--- src/rtl/uart_pkg.sv ---
// Shared UART definitions: receiver state encoding, oversampling constants and
// parity/majority helpers (the parity helper is also used by the transmitter).
package uart_pkg;

  typedef enum logic [2:0] {
    IDLE,
    START,
    DATA,
    PARITY,
    STOP,
    BREAK
  } rx_state_e;

  localparam int unsigned OVERSAMPLE   = 16;
  localparam int unsigned SAMPLE_POINT = 7;

  // Parity bit a transmitter appends to make the frame even (odd=0) or odd (odd=1).
  function automatic logic parity_bit(input logic [7:0] data, input logic odd);
    return (^data) ^ odd;
  endfunction

  function automatic logic maj3(input logic a, input logic b, input logic c);
    return (a & b) | (a & c) | (b & c);
  endfunction

endpackage

--- src/rtl/uart_rx_if.sv ---
// Receive-side byte delivery bus: one-entry valid/ready holding register plus
// the error flags that travel with each byte.
interface uart_rx_if #(
  parameter int unsigned DATA_BITS = 8
);
  logic [DATA_BITS-1:0] rx_data;
  logic                 rx_valid;
  logic                 rx_ready;
  logic                 frame_err;
  logic                 parity_err;
  logic                 overrun_err;

  modport master (
    output rx_data, rx_valid, frame_err, parity_err, overrun_err,
    input  rx_ready
  );

  modport slave (
    input  rx_data, rx_valid, frame_err, parity_err, overrun_err,
    output rx_ready
  );
endinterface

--- src/rtl/uart_rx_sync_2ff.sv ---
// Multi-flop metastability synchronizer with a configurable reset value
// (idle-high for UART lines).
module sync_2ff #(
  parameter int unsigned STAGES    = 2,
  parameter logic        RESET_VAL = 1'b1
) (
  input  logic clk,
  input  logic reset_n,
  input  logic d_i,
  output logic q_o
);

  logic [STAGES-1:0] sync_q;

  always_ff @(posedge clk or negedge reset_n) begin
    if (!reset_n) begin
      sync_q <= {STAGES{RESET_VAL}};
    end else begin
      sync_q <= {sync_q[STAGES-2:0], d_i};
    end
  end

  assign q_o = sync_q[STAGES-1];

endmodule

--- src/rtl/uart_rx.sv ---
// UART receive deserializer, 16x oversampled, 8N1/8E1/8O1 with valid/ready hold.
// Define UART_RX_MAJORITY_EN for 3-sample majority voting (cnt 6/7/8, decision at 8).
module uart_rx
  import uart_pkg::*;
#(
  parameter int unsigned DATA_BITS   = 8,
  parameter int unsigned SYNC_STAGES = 2
) (
  input  logic      clk,
  input  logic      reset_n,
  input  logic      tick,
  input  logic      rx,
  input  logic      parity_en,
  input  logic      parity_odd,
  output logic      busy,
  uart_rx_if.master bus
);

`ifdef UART_RX_MAJORITY_EN
  localparam logic [3:0] SP = 4'(SAMPLE_POINT + 1);
`else
  localparam logic [3:0] SP = 4'(SAMPLE_POINT);
`endif
  localparam logic [3:0] LAST_TICK = 4'(OVERSAMPLE - 1);
  localparam logic [2:0] LAST_IDX  = 3'(DATA_BITS - 1);

  rx_state_e            state_q, state_d;
  logic [3:0]           cnt_q, cnt_d;
  logic [2:0]           idx_q, idx_d;
  logic [DATA_BITS-1:0] shift_q, shift_d;
  logic [DATA_BITS-1:0] data_q, data_d;
  logic                 perr_q, perr_d;
  logic                 valid_q, valid_d;
  logic                 fe_q, fe_d;
  logic                 pe_q, pe_d;
  logic                 ovr_q, ovr_d;
`ifdef UART_RX_MAJORITY_EN
  logic [1:0]           smp_q, smp_d;
`endif

  logic rx_s;
  logic bit_val;
  logic at_sample;
  logic at_wrap;

  sync_2ff #(
    .STAGES    (SYNC_STAGES),
    .RESET_VAL (1'b1)
  ) u_sync (
    .clk     (clk),
    .reset_n (reset_n),
    .d_i     (rx),
    .q_o     (rx_s)
  );

  always_ff @(posedge clk or negedge reset_n) begin
    if (!reset_n) begin
      state_q <= IDLE;
      cnt_q   <= '0;
      idx_q   <= '0;
      shift_q <= '0;
      data_q  <= '0;
      perr_q  <= 1'b0;
      valid_q <= 1'b0;
      fe_q    <= 1'b0;
      pe_q    <= 1'b0;
      ovr_q   <= 1'b0;
`ifdef UART_RX_MAJORITY_EN
      smp_q   <= '1;
`endif
    end else begin
      state_q <= state_d;
      cnt_q   <= cnt_d;
      idx_q   <= idx_d;
      shift_q <= shift_d;
      data_q  <= data_d;
      perr_q  <= perr_d;
      valid_q <= valid_d;
      fe_q    <= fe_d;
      pe_q    <= pe_d;
      ovr_q   <= ovr_d;
`ifdef UART_RX_MAJORITY_EN
      smp_q   <= smp_d;
`endif
    end
  end

  always_comb begin
    state_d   = state_q;
    cnt_d     = cnt_q;
    idx_d     = idx_q;
    shift_d   = shift_q;
    data_d    = data_q;
    perr_d    = perr_q;
    fe_d      = fe_q;
    pe_d      = pe_q;
    ovr_d     = 1'b0;
    valid_d   = valid_q & ~bus.rx_ready;
    at_sample = tick && (cnt_q == SP);
    at_wrap   = tick && (cnt_q == LAST_TICK);
`ifdef UART_RX_MAJORITY_EN
    smp_d = smp_q;
    if (tick && cnt_q == 4'd6) smp_d[0] = rx_s;
    if (tick && cnt_q == 4'd7) smp_d[1] = rx_s;
    bit_val = maj3(smp_q[0], smp_q[1], rx_s);
`else
    bit_val = rx_s;
`endif

    if (tick && state_q != IDLE) cnt_d = cnt_q + 4'd1;

    case (state_q)
      IDLE: begin
        cnt_d = '0;
        if (!rx_s) begin
          state_d = START;
          idx_d   = '0;
          perr_d  = 1'b0;
        end
      end
      START: begin
        if (at_sample && bit_val) state_d = IDLE;
        else if (at_wrap)         state_d = DATA;
      end
      DATA: begin
        if (at_sample) shift_d = {bit_val, shift_q[DATA_BITS-1:1]};
        if (at_wrap) begin
          if (idx_q == LAST_IDX) state_d = parity_en ? PARITY : STOP;
          else                   idx_d   = idx_q + 3'd1;
        end
      end
      PARITY: begin
        if (at_sample) perr_d = (bit_val != parity_bit(8'(shift_q), parity_odd));
        if (at_wrap)   state_d = STOP;
      end
      STOP: begin
        // Frame completes at the stop-bit centre; a held byte not being
        // accepted this clk means the new frame is dropped as an overrun.
        if (at_sample) begin
          if (!valid_q || bus.rx_ready) begin
            data_d  = shift_q;
            fe_d    = ~bit_val;
            pe_d    = parity_en & perr_q;
            valid_d = 1'b1;
          end else begin
            ovr_d = 1'b1;
          end
          state_d = bit_val ? IDLE : BREAK;
        end
      end
      BREAK: begin
        if (rx_s) state_d = IDLE;
      end
      default: state_d = IDLE;
    endcase
  end

  assign busy            = (state_q != IDLE);
  assign bus.rx_data     = data_q;
  assign bus.rx_valid    = valid_q;
  assign bus.frame_err   = fe_q;
  assign bus.parity_err  = pe_q;
  assign bus.overrun_err = ovr_q;

endmodule

--- src/flat_wrapper.sv ---
// flat-port wrapper written by rule: the top's interface ports become plain ports
module uart_rx_flat import uart_pkg::*;
#(
  parameter int unsigned DATA_BITS   = 8,
  parameter int unsigned SYNC_STAGES = 2
)
  (clk, reset_n, tick, rx, parity_en, parity_odd, busy, bus_rx_data, bus_rx_valid, bus_frame_err, bus_parity_err, bus_overrun_err, bus_rx_ready);
  uart_rx_if #(.DATA_BITS(DATA_BITS)) bus_i ();
  input  logic clk;
  input  logic reset_n;
  input  logic tick;
  input  logic rx;
  input  logic parity_en;
  input  logic parity_odd;
  output logic busy;
  output wire logic [$bits(bus_i.rx_data)-1:0] bus_rx_data;
  output wire logic [$bits(bus_i.rx_valid)-1:0] bus_rx_valid;
  output wire logic [$bits(bus_i.frame_err)-1:0] bus_frame_err;
  output wire logic [$bits(bus_i.parity_err)-1:0] bus_parity_err;
  output wire logic [$bits(bus_i.overrun_err)-1:0] bus_overrun_err;
  input wire logic [$bits(bus_i.rx_ready)-1:0] bus_rx_ready;
  assign bus_rx_data = bus_i.rx_data;
  assign bus_rx_valid = bus_i.rx_valid;
  assign bus_frame_err = bus_i.frame_err;
  assign bus_parity_err = bus_i.parity_err;
  assign bus_overrun_err = bus_i.overrun_err;
  assign bus_i.rx_ready = bus_rx_ready;
  uart_rx #(.DATA_BITS(DATA_BITS), .SYNC_STAGES(SYNC_STAGES)) u_core (.clk(clk), .reset_n(reset_n), .tick(tick), .rx(rx), .parity_en(parity_en), .parity_odd(parity_odd), .busy(busy), .bus(bus_i));
endmodule
--- config.mk ---
export PLATFORM = asap7
export DESIGN_NAME = uart_rx_flat
export DESIGN_NICKNAME = d
export VERILOG_FILES = /design/src/rtl/uart_pkg.sv /design/src/rtl/uart_rx_if.sv /design/src/rtl/uart_rx_sync_2ff.sv /design/src/rtl/uart_rx.sv /design/src/flat_wrapper.sv
export SDC_FILE = /design/constraint.sdc
export NUM_CORES = 1
export LEC_CHECK = 0
export BUFFER_PORTS_ARGS = -buffer_cell BUFx2_ASAP7_75t_R
export CORE_MARGIN = 0.5
export CORE_UTILIZATION = 53
export CORNER = TC
export DETAILED_ROUTE_END_ITERATION = 12
export PLACE_DENSITY_LB_ADDON = 0.12
export SYNTH_ARGS = -nofsm -noshare
export SYNTH_HDL_FRONTEND = slang
export SYNTH_SLANG_ARGS = --single-unit
--- constraint.sdc ---
# times in ps, capacitances in fF
create_clock -name clk -period 230 [get_ports clk]
set_input_delay 11.5 -clock clk [delete_from_list [all_inputs] [get_ports clk]]
set_output_delay 11.5 -clock clk [all_outputs]
set_load 3 [all_outputs]
# Word-level counts from Yosys, hierarchy flattened
# Index checks and enable logic that the tools add are counted.
[totals]
register_bits = 33
latch_bits = 0
mem_bits_rw = 0
romBits = 0
out_inout_bits = 13
memories = 0
[op_classes]
addsub = 2
mul = 0
n_div = 0
n_lt_le_gt_ge = 0
eq_ne = 18
n_shift = 0
mux = 26
bitwise_logic = 5
n_reduce_logical = 17
[op_table]
columns = ["cell", "count"]
rows = [
  ["$mux W3", 13],
  ["$pmux W3 S6", 1],
  ["$ne A2 B1 Y1 const B", 5],
  ["$eq A3 B3 Y1 const B", 3],
  ["$mux W1", 8],
  ["$mux W4", 2],
  ["$reduce_xor A8 Y1", 1],
  ["$reduce_and A7 Y1", 1],
  ["$eq A3 B2 Y1 const B", 2],
  ["$ne A2 B2 Y1 const B", 3],
  ["$pmux W3 S2", 1],
  ["$reduce_and A3 Y1", 2],
  ["$reduce_bool A2 Y1", 3],
  ["$add A4 B1 Y4 const B", 1],
  ["$eq A4 B3 Y1 const B", 1],
  ["$eq A4 B4 Y1 const B", 1],
  ["$logic_and A1 B1 Y1", 4],
  ["$reduce_and A4 Y1", 1],
  ["$add A3 B1 Y3 const B", 1],
  ["$eq A3 B1 Y1 const B", 1],
  ["$logic_not A3 Y1", 1],
  ["$ne A3 B1 Y1 const B", 1],
  ["$reduce_bool A3 Y1", 1],
  ["$and A1 B1 Y1", 2],
  ["other kinds (7)", 8],
]

# Depth between registers and ports, before layout
# Gate-level depths: netlist of the first run.
[logic_depth]
depth_word = 5
mapped_depth = 9

# Cells and area by module
# From an unflattened synthesis of the first run, not the netlist that was laid out.
[hier_totals]
cells_unflattened = 176
area_unflattened_um2 = 26.244
[modules_own_cells]
columns = ["mod", "instances", "cells_each", "area_each_um2", "seq_area_each_um2"]
rows = [
  ["uart_rx", 1, 171, 25.296, 11.751],
  ["sync_2ff", 1, 5, 0.948, 0.758],
]

# Worst setup path after synthesis of the first run
# OpenSTA, ideal clock, no wires.
[synth_timing]
path_type = "register to register"
startpoint = "register u_core.state_q[1]"
endpoint = "register u_core.shift_q[6]"
arrival_time_ps = 243.1
required_ps = 210.5
setup_slack_ps = -32.6
path_stages_with_launch = 7
n_path_buf = 1
synth_period_minus_slack_ps = 262.6
cell_sequence = "DFFASRHQNx1 > INVx1 > AND3x1 > BUFx2 > NAND2x1 > NAND2x1 > OA21x2"
[synth_between]
elab_chain_cells = 2
[synth_rtl]
columns = ["item", "line_no", "source"]
rows = [
  ["from (decl)", "uart_rx.sv:27", "rx_state_e state_q, state_d;"],
  ["from (signal assigned)", "uart_rx.sv:72", "state_q <= state_d;"],
  ["$eq A3 B2 Y1", "uart_rx.sv:112", "case (state_q)"],
  ["$reduce_and A2 Y1 (no source line)", "--", ""],
  ["to (signal assigned)", "uart_rx.sv:75", "shift_q <= shift_d;"],
  ["to (decl)", "uart_rx.sv:30", "logic [DATA_BITS-1:0] shift_q, shift_d;"],
]
# Every way passes these cells.
# A chain may end at the register's enable or synchronous reset.

# Worst setup path in the final report of the first run
[layout_timing]
startpoint = "register u_core.cnt_q[1]"
endpoint = "register u_core.data_q[1] (netlist: u_core.bus.rx_data[1])"
[layout_between]
elab_chain_cells = 3
[layout_rtl]
columns = ["item", "line_no", "source"]
rows = [
  ["from (decl)", "uart_rx.sv:28", "logic [3:0] cnt_q, cnt_d;"],
  ["from (signal assigned)", "uart_rx.sv:73", "cnt_q <= cnt_d;"],
  ["$eq A4 B3 Y1", "uart_rx.sv:99", "at_sample = tick && (cnt_q == SP);"],
  ["$logic_and A1 B1 Y1", "uart_rx.sv:99", ""],
  ["$reduce_and A3 Y1 (no source line)", "--", ""],
  ["to (signal assigned)", "uart_rx.sv:76", "data_q <= data_d;"],
  ["to (decl)", "uart_rx.sv:31", "logic [DATA_BITS-1:0] data_q, data_d;"],
]
# Every way passes these cells.

==> impl_metrics.toml, run 1 <==
[run_status]
status = "finished with violations"
violations = "negative setup slack"

[global_route]
grt_pass1_vias = 1931
grt_pass1_wl_um = 840
overflow = 0
globalRouteTotalUtil_pct = 10.1
grt_max_degree = 22

[floorplan]
die_w_um = 8.02
fp.dieH_um = 8.02
start_util_pct = 55.6
dieArea_sq_um = 64.3
rows = 25
io_pins = 20
core_area_sq_um = 47.0

[final_layout]
nFillCells = 225
fin_nets = 294
antennaDiodeCount = 0
final_common_cell = "BUFx2"
final_cell_mix = "BUFx2 (35), BUFx3 (34), DFFASRHQNx1 (33), TIEHIx1 (33), INVx1 (25)"
drive_gt1_share_pct = 45.8
fin_cells = 338
syn_to_final_growth_pct = 39.2

[cts]
cts_max_path_buffers = 2
clk-insertion-delay-late_ps = 51
clk_pin_slew_ps = 31
root_buffer = "BUFx2"
htree_levels = 2
cts_inserted_buffers = 5
cts_tree = "built"
clkSinkCount = 33

[worst_setup_path]
reg2reg_to = "u_core.bus.rx_data[1]"
critPathKind = "reg2reg"
cpPeakStageDelay_ps = 65
cp-start-kind = "flip-flop"
worst-path-max-fanout = 7
r2r_slack_ps = -21
r2r-start = "u_core.cnt_q[1]"
worstPathCellList = "BUFx3 > NOR2x1 > AND4x1 > AND4x2 > BUFx6f > OA21x2"
reg2regPathDepth = 6
cp_top_family = "simple AND/OR/NAND/NOR gates"
cp_slowest_cell = "DFFASRHQNx1"
startpoint = "u_core.cnt_q[1]"
cp_num_buf_inv = 2
cp.required_ps = 264
end_kind = "flip-flop"
crit_path_end = "u_core.bus.rx_data[1]"
cp.arrival_ps = 285
crit_cells = 6

[synthesis]
synth_comb_area_leader = "simple AND/OR/NAND/NOR gates"
synth.yosys.seq_area_share_pct = 47.9
syn_area_sq_um = 26.1
yosysUniqueCellTypes = 30
yosys.area_share.simple_pct = 20.6
synth.avg_cell_area_sq_um = 0.147
syn_inst = 178
yosysWarnings = 1
synth_compound_area_share_pct = 16.6
ys_ff_latch = 33
synth_area_leaders = "DFFASRHQNx1 (48%), OA21x2 (6.3%), NAND2x1 (6.0%)"
synth_top_area_cell = "DFFASRHQNx1"
synth_xor_area_share_pct = 6.14
yosysTopAreaCellShare_pct = 47.9
synth_fa_ha_area_share_pct = 0

[drt]
drt-wirelength-per-cell_um = 1.48
m4_length_um = 39
routed_via_density = 6.03
postRouteAntennaNets = 0
drt_iter0_markers = 25
drt-m2-wl_um = 159
wl_m3_um = 285
postRouteWirelength_um = 499
top_layer = "M5"
first_pass_iters = 2
vias = 2038
drc = 0

[timing]
max_freq_mhz = 3980
worstMarginPinSlew_ps = 96.3
rsz0062_at_grt = "yes"
slew-limit-headroom_pct = 69.9
finalCritPeriodShare_pct = 109
setup-tns-final_ps = -363
min_period_ps = 251
final-hold-violation-count = 0
drv_slew = 0
setup_ws_ps = -20.9
setup_violations = 28
fin_worst_skew_ps = 5.07

[power]
seqPwrFrac_pct = 25.5
p_sw_mw = 0.218
power.density_nw_per_um2 = 16900
switching_share_pct = 35.5
ir_worst_vdd_mv = 4.33
p_int_mw = 0.395
clockPowerShare_pct = 19.2
p_leak_nw = 32.8
pwr-share-comb_pct = 55.2

[placement]
gp_congestion = 0.517
post-place-cells = 306
dp_hpwl_um = 346
portBuffers = 19

[run]
drv_cap = 0

[worst_hold_path]
hp-class = "in2reg"
-- power groups by stage --
stage | sequential (mW) | clock [mW] | combinational, mW
2_1_floorplan | 0.165 | 0 | 0.189
3_3_place_gp | 0.164 | 0 | 0.260
3_5_place_dp | 0.165 | 0 | 0.264
4_1_cts | 0.157 | 0.119 | 0.328
5_1_grt | 0.157 | 0.124 | 0.349
6_report | 0.157 | 0.118 | 0.339
-- cell usage after synthesis --
master	instances
AND2x2	4
AO21x1	9
INVx1	27
OR5x2	2
OR4x1	3
XOR2x2	2
OR3x1	3
BUFx2	2
AO21x2	1
NOR3x1	1
AO32x1	3
NAND2x1	18
OR2x2	3
NOR2x1	4
INVx3	1
AND3x1	15
AO22x1	1
OAI21x1	1
DFFASRHQNx1	33
OR4x2	2
TIEHIx1	1
XNOR2x2	8
OAI22x1	1
AOI21x1	6
AND4x1	3
OA211x2	2
BUFx12f	1
OA21x2	16
BUFx6f	4
AO221x1	1
-- cell type report --
cell class	instances	area [sq um]	area share (%)
multi-input cells	109	11.6	32.0
flip-flops and latches	33	12.5	34.4
tie cells	33	1.44	3.97
inverters	28	1.34	3.69
clock buffers	8	0.846	2.33
repair buffers	77	7.13	19.6
well taps	50	1.46	4.01
-- how the worst min path moves through the flow --
stage	startpoint	to	slack [ps]	cells after the start
3_3_place_gp	rx	u_core.u_sync.sync_q[0]	17	1
3_5_place_dp	rx	u_core.u_sync.sync_q[0]	17	1
2_1_floorplan	reset_n	u_core.u_sync.sync_q[0]	-15	0
5_1_grt	bus_rx_ready	u_core.bus.rx_valid	2	4
6_report	bus_rx_ready	u_core.bus.rx_valid	5	4
4_1_cts	bus_rx_ready	u_core.bus.rx_valid	3	4
-- state kept, by name, summed over array words and instances (netlist names), 2 cells and up --
register	count
u_core.u_sync.sync_q	2
u_core.shift_q	8
u_core.state_q	3
u_core.cnt_q	4
u_core.idx_q	3
u_core.bus.rx_data	8
-- metal layers --
metal  up-vias  track usage (%)
M7           -                0
M6           0                0
M5           0             2.78
M4          19             2.71
M3         124             22.9
M2        1119             20.2
M1         776                -
-- cell families after synthesis --
family          Yosys count
flops                    33
buf+inv                  35
compound gates           41
xor+xnor                 10
simple gates             58
other cells               1
-- worst register-to-register path, stage delays in order, from the launching register on --
cell         delay (ps)
DFFASRHQNx1          65
BUFx3                25
NOR2x1               11
AND4x1               35
AND4x2               49
BUFx6f               26
OA21x2               23
-- stage by stage --
stage          power [mW]  hold WS (ps)  instance area [sq um]  setup WS, ps  util [%]
6_report            0.613          4.74                   36.4         -20.9      77.3
5_1_grt             0.630          2.04                   36.4         -25.9      77.3
4_1_cts             0.604          3.10                   36.1         -20.4      76.8
3_5_place_dp        0.429          17.1                   32.8         -30.1      69.8
3_3_place_gp        0.424          17.1                   32.8         -21.3      69.8
2_1_floorplan       0.354         -15.2                   27.6         -29.7         -
-- timing repair --
action,CTS,global route
cloned,1,0
resized for setup,18,3
setup endpoints to repair,28,28
pin swaps,15,10
endpoints found under the hold margin,27,0
hold buffers,11,0
setup buffers,10,2
(Power assumes the default switching activity.)
==> inputs of run 2 (changes only) <==
- CORE_ASPECT_RATIO: default -> 1.2
==> run 2 against run 1 <==
Against the previous run:
- the flow still finishes with violations (negative setup slack)
- sequential cell count unchanged
- global-route usage up 0.36 points
- fmax down 2.8%
- largest power group unchanged
==> impl_metrics.toml, run 2 (synthesized netlist as in run 1, its figures left out) <==
[run_status]
status = "finished with violations"
violations = "negative setup slack"

[placement]
gp_congestion = 0.528
portBuffers = 19
placed_area_sq_um = 33.0
post-place-cells = 313
dp_hpwl_um = 350

[timing]
setup-tns-final_ps = -375
drv_slew = 0
worstMarginPinSlew_ps = 94.3
slew-limit-headroom_pct = 70.5
fin_worst_skew_ps = 4.93
rsz0062_at_grt = "yes"
min_period_ps = 258
finalCritPeriodShare_pct = 112
setup_violations = 24
final-hold-violation-count = 0
max_freq_mhz = 3870
setup_ws_ps = -28.2

[global_route]
globalRouteTotalUtil_pct = 10.5
grt_pass1_wl_um = 828
grt_max_degree = 22
grt_pass1_vias = 1948
overflow = 0

[cts]
cts_tree = "built"
htree_levels = 2
clk-insertion-delay-late_ps = 51
cts_max_path_buffers = 2
cts_inserted_buffers = 5
root_buffer = "BUFx2"
clkSinkCount = 33
clk_pin_slew_ps = 29

[final_layout]
fin_nets = 295
nFillCells = 249
utilization_pct = 76.8
drive_gt1_share_pct = 46.4
multi_input_area_sq_um = 11.7
antennaDiodeCount = 0
stdcell_area_sq_um = 36.7
ff_latch_area_sq_um = 12.5
final_cell_mix = "BUFx3 (37), BUFx2 (33), DFFASRHQNx1 (33), TIEHIx1 (33), INVx1 (25)"
fin_cells = 345
final_common_cell = "BUFx3"
syn_to_final_growth_pct = 40.4

[worst_hold_path]
hp-class = "in2reg"

[drt]
first_pass_iters = 4
routed_via_density = 5.72
vias = 1972
postRouteAntennaNets = 0
drt_iter0_markers = 26
drt-wirelength-per-cell_um = 1.47
drc = 0
postRouteWirelength_um = 507

[power]
finalPower_mw = 0.634
ir_worst_vdd_mv = 3.97
power.density_nw_per_um2 = 17300
p_leak_nw = 32.9

[floorplan]
die_w_um = 7.41
fp.dieH_um = 8.69
start_util_pct = 54.7
dieArea_sq_um = 64.4
io_pins = 20
core_area_sq_um = 47.8
rows = 28

[worst_setup_path]
cp-start-kind = "flip-flop"
cp.arrival_ps = 295
end_kind = "flip-flop"
critPathKind = "reg2reg"
cp.required_ps = 266
worst-path-max-fanout = 5

[run]
drv_cap = 0
run 2: worst max-delay path: stages, from the launching register on:
cell and delay, ps:
DFFASRHQNx1 70, OR2x2 34, OR5x2 55, AO32x1 40, NOR2x1 18, AO22x1 26
run 2: repair_timing:
item	4_1_cts	5_1_grt
setup buffers	5	7
hold buffers	10	0
hold endpoints to repair	35	0
setup endpoints to repair	28	28
resized for setup	13	9
gates cloned	2	0
pin swaps	14	13
run 2: layer usage:
metal | track usage (%) | routed length [um] | vias to the layer above
M7 | 0 | 0 | -
M5 | 2.96 | 12 | 0
M3 | 24.0 | 300 | 99
M1 | - | - | 778
M2 | 20.9 | 159 | 1077
M4 | 2.48 | 34 | 18
M6 | 0 | 0 | 0
run 2: cell type report:
| type | instances | share of cell area (%) |
|---|---|---|
| Sequential cell | 33 | 34.1 |
| Multi-Input combinational cell | 109 | 31.9 |
| Timing Repair Buffer | 78 | 19.6 |
| Tap cell | 56 | 4.45 |
| Tie cell | 33 | 3.93 |
| Inverter | 28 | 3.58 |
| Clock buffer | 8 | 2.50 |
run 2: worst paths after layout:
| path | start | to | slack, ps | cells after the start |
|---|---|---|---|---|
| worst max register to register | u_core.cnt_q[1] | u_core.state_q[2] | -28 | 5 |
| worst min-delay path | bus_rx_ready | u_core.bus.rx_valid | 5 | 4 |
| worst max-delay path | u_core.cnt_q[1] | u_core.state_q[2] | -28 | 5 |
| max in group asynchronous | reset_n | u_core.bus.rx_data[6] | 129 | 5 |
| worst min register to register | u_core.u_sync.sync_q[0] | u_core.u_sync.sync_q[1] | 46 | 1 |
| min in group asynchronous | reset_n | u_core.shift_q[4] | 11 | 4 |
run 2: power breakdown:
part | internal, mW | switching (mW)
sequential | 0.146 | 0.0127
combinational | 0.196 | 0.154
clock | 0.0691 | 0.0552
total | 0.411 | 0.222
run 2: metrics by stage:
stage,setup slack [ps],hold WS (ps)
after floorplan,-29.7,-15.2
after global placement,-19.6,16.9
after detailed placement,-25.2,17.1
after CTS,-24.5,2.39
after global routing,-33.2,2.34
final,-28.2,4.92
==> inputs of run 3 (changes only) <==
- PLACE_DENSITY_LB_ADDON: 0.12 -> 0.08
==> run 3 against run 2 <==
Against the previous run:
- the run still ends with negative setup slack unresolved
- register-to-register slack better by 4 ps
- sequential power about the same
- utilization down 2.0 points
- combinational power down 5%
- first-iteration DRC count up 46%
- sequential share of layout area up 0.93 points
- final cell count down 1.2%
- cell area down 2.7%
- clock power down 24%
==> impl_metrics.toml, run 3 (synthesized netlist as in run 1, its figures left out) <==
[worst_setup_path]
end_kind = "flip-flop"
cpPeakStageDelay_ps = 65
cp-start-kind = "flip-flop"
critPathKind = "reg2reg"
worstPathCellList = "OR2x2 > OR5x2 > AO32x1 > NOR2x1 > AO22x1"
cp.arrival_ps = 291
worst-path-max-fanout = 5
cp_slowest_cell = "DFFASRHQNx1"
reg2regPathDepth = 5
cp.required_ps = 267

[cts]
htree_levels = 2
cts_inserted_buffers = 5
cts_max_path_buffers = 2
clk-insertion-delay-late_ps = 51
cts_tree = "built"
root_buffer = "BUFx2"
clk_pin_slew_ps = 30
clkSinkCount = 33

[floorplan]
io_pins = 20
core_area_sq_um = 47.8
start_util_pct = 54.7
dieArea_sq_um = 64.4
rows = 28
fp.dieH_um = 8.69
die_w_um = 7.41

[timing]
setup_violations = 28
rsz0062_at_grt = "yes"
finalCritPeriodShare_pct = 111
fin_worst_skew_ps = 4.07
slew-limit-headroom_pct = 72.7
min_period_ps = 254
setup_ws_ps = -24.3
final-hold-violation-count = 0
holdWs_ps = 3.29
worstMarginPinSlew_ps = 87.3
max_freq_mhz = 3930
drv_slew = 0

[final_layout]
antennaDiodeCount = 0
fin_nets = 292
fin_cells = 341
stdcell_area_sq_um = 35.7
nFillCells = 248
final_cell_mix = "BUFx3 (38), BUFx2 (35), DFFASRHQNx1 (33), TIEHIx1 (33), INVx1 (25)"
ff_latch_area_sq_um = 12.5
multi_input_area_sq_um = 11.6
syn_to_final_growth_pct = 36.7
final_common_cell = "BUFx3"
drive_gt1_share_pct = 45.6

[power]
seqPwrFrac_pct = 27.1
ir_worst_vdd_mv = 4.16
clockPowerShare_pct = 16.1
p_leak_nw = 30.8
power.density_nw_per_um2 = 16500
switching_share_pct = 36.5
pwr-share-comb_pct = 56.8
p_sw_mw = 0.215
p_int_mw = 0.374

[drt]
drt_iter0_markers = 38
vias = 1974
postRouteAntennaNets = 0
routed_via_density = 5.79
drt-wirelength-per-cell_um = 1.47
first_pass_iters = 3
drc = 0
postRouteWirelength_um = 501

[global_route]
globalRoutem4Util_pct = 2.68
grt_pass1_vias = 1920
grt_pass1_wl_um = 833
gr-usage-m2_pct = 21.5
overflow = 0
grt.busiest_layer = "M3"
grt_max_degree = 20
use_m3_pct = 24.0
globalRouteTotalUtil_pct = 10.6

[run_status]
violations = "negative setup slack"
status = "finished with violations"

[run]
drv_cap = 0

[placement]
gp_congestion = 0.519
portBuffers = 19
dp_slack_ps = -36.9
post-place-cells = 312
dp_hpwl_um = 360
placed_area_sq_um = 32.8

[worst_hold_path]
hp-class = "in2reg"
hold_depth = 4
[run 3: layout make-up]
cell class                      instances  share of cell area [%]
Timing Repair Buffer                   75                    18.5
Multi-Input combinational cell        109                    32.5
Inverter                               28                    3.67
Sequential cell                        33                    35.0
Tie cell                               33                    4.04
Clock buffer                            7                    1.71
Tap cell                               56                    4.57
[run 3: worst max-delay path: cells and delay by family, from the launching register on]
kind,cells,cell delay [ps]
AND/OR/NAND/NOR,3,111
AO/OA/AOI/OAI,2,64
flip-flops,1,65
[run 3: metrics by stage]
stage / utilization, % / power [mW] / TNS [ps]
6_report: 74.8 / 0.589 / -369
4_1_cts: 74.0 / 0.575 / -320
3_5_place_dp: 68.7 / 0.431 / -367
5_1_grt: 74.8 / 0.605 / -529
3_3_place_gp: 68.7 / 0.425 / -325
2_1_floorplan: - / 0.354 / -422
[run 3: per-layer routing]
layer  wire (um)  part of all wire [%]
M6             0                     0
M3           290                    58
M5            11                   2.2
M2           163                    33
M4            36                   7.2
M7             0                     0
[run 3: final timing paths]
| check | startpoint | to | slack, ps |
|---|---|---|---|
| worst max register to register | u_core.cnt_q[1] | u_core.state_q[2] | -24 |
| worst min register to register | u_core.u_sync.sync_q[0] | u_core.u_sync.sync_q[1] | 44 |
| worst max-delay path | u_core.cnt_q[1] | u_core.state_q[2] | -24 |
| worst min-delay path | bus_rx_ready | u_core.bus.rx_valid | 3 |
| max in group asynchronous | reset_n | u_core.shift_q[3] | 166 |
| min in group asynchronous | reset_n | u_core.u_sync.sync_q[1] | 17 |
[run 3: power groups by stage]
| stage | Sequential (mW) | Combinational [mW] | Clock (mW) |
|---|---|---|---|
| 4_1_cts | 0.159 | 0.320 | 0.0960 |
| 3_5_place_dp | 0.166 | 0.264 | 0 |
| 5_1_grt | 0.160 | 0.345 | 0.100 |
| 3_3_place_gp | 0.166 | 0.259 | 0 |
| 2_1_floorplan | 0.165 | 0.189 | 0 |
| 6_report | 0.160 | 0.335 | 0.0946 |
[run 3: what timing repair did]
item / in CTS / in global routing
endpoints found under the setup margin: 27 / 27
hold buffers: 11 / 0
gates resized for setup: 15 / 1
setup buffers: 6 / 5
pin swaps: 5 / 8
endpoints found under the hold margin: 25 / 0
cloned: 1 / 0
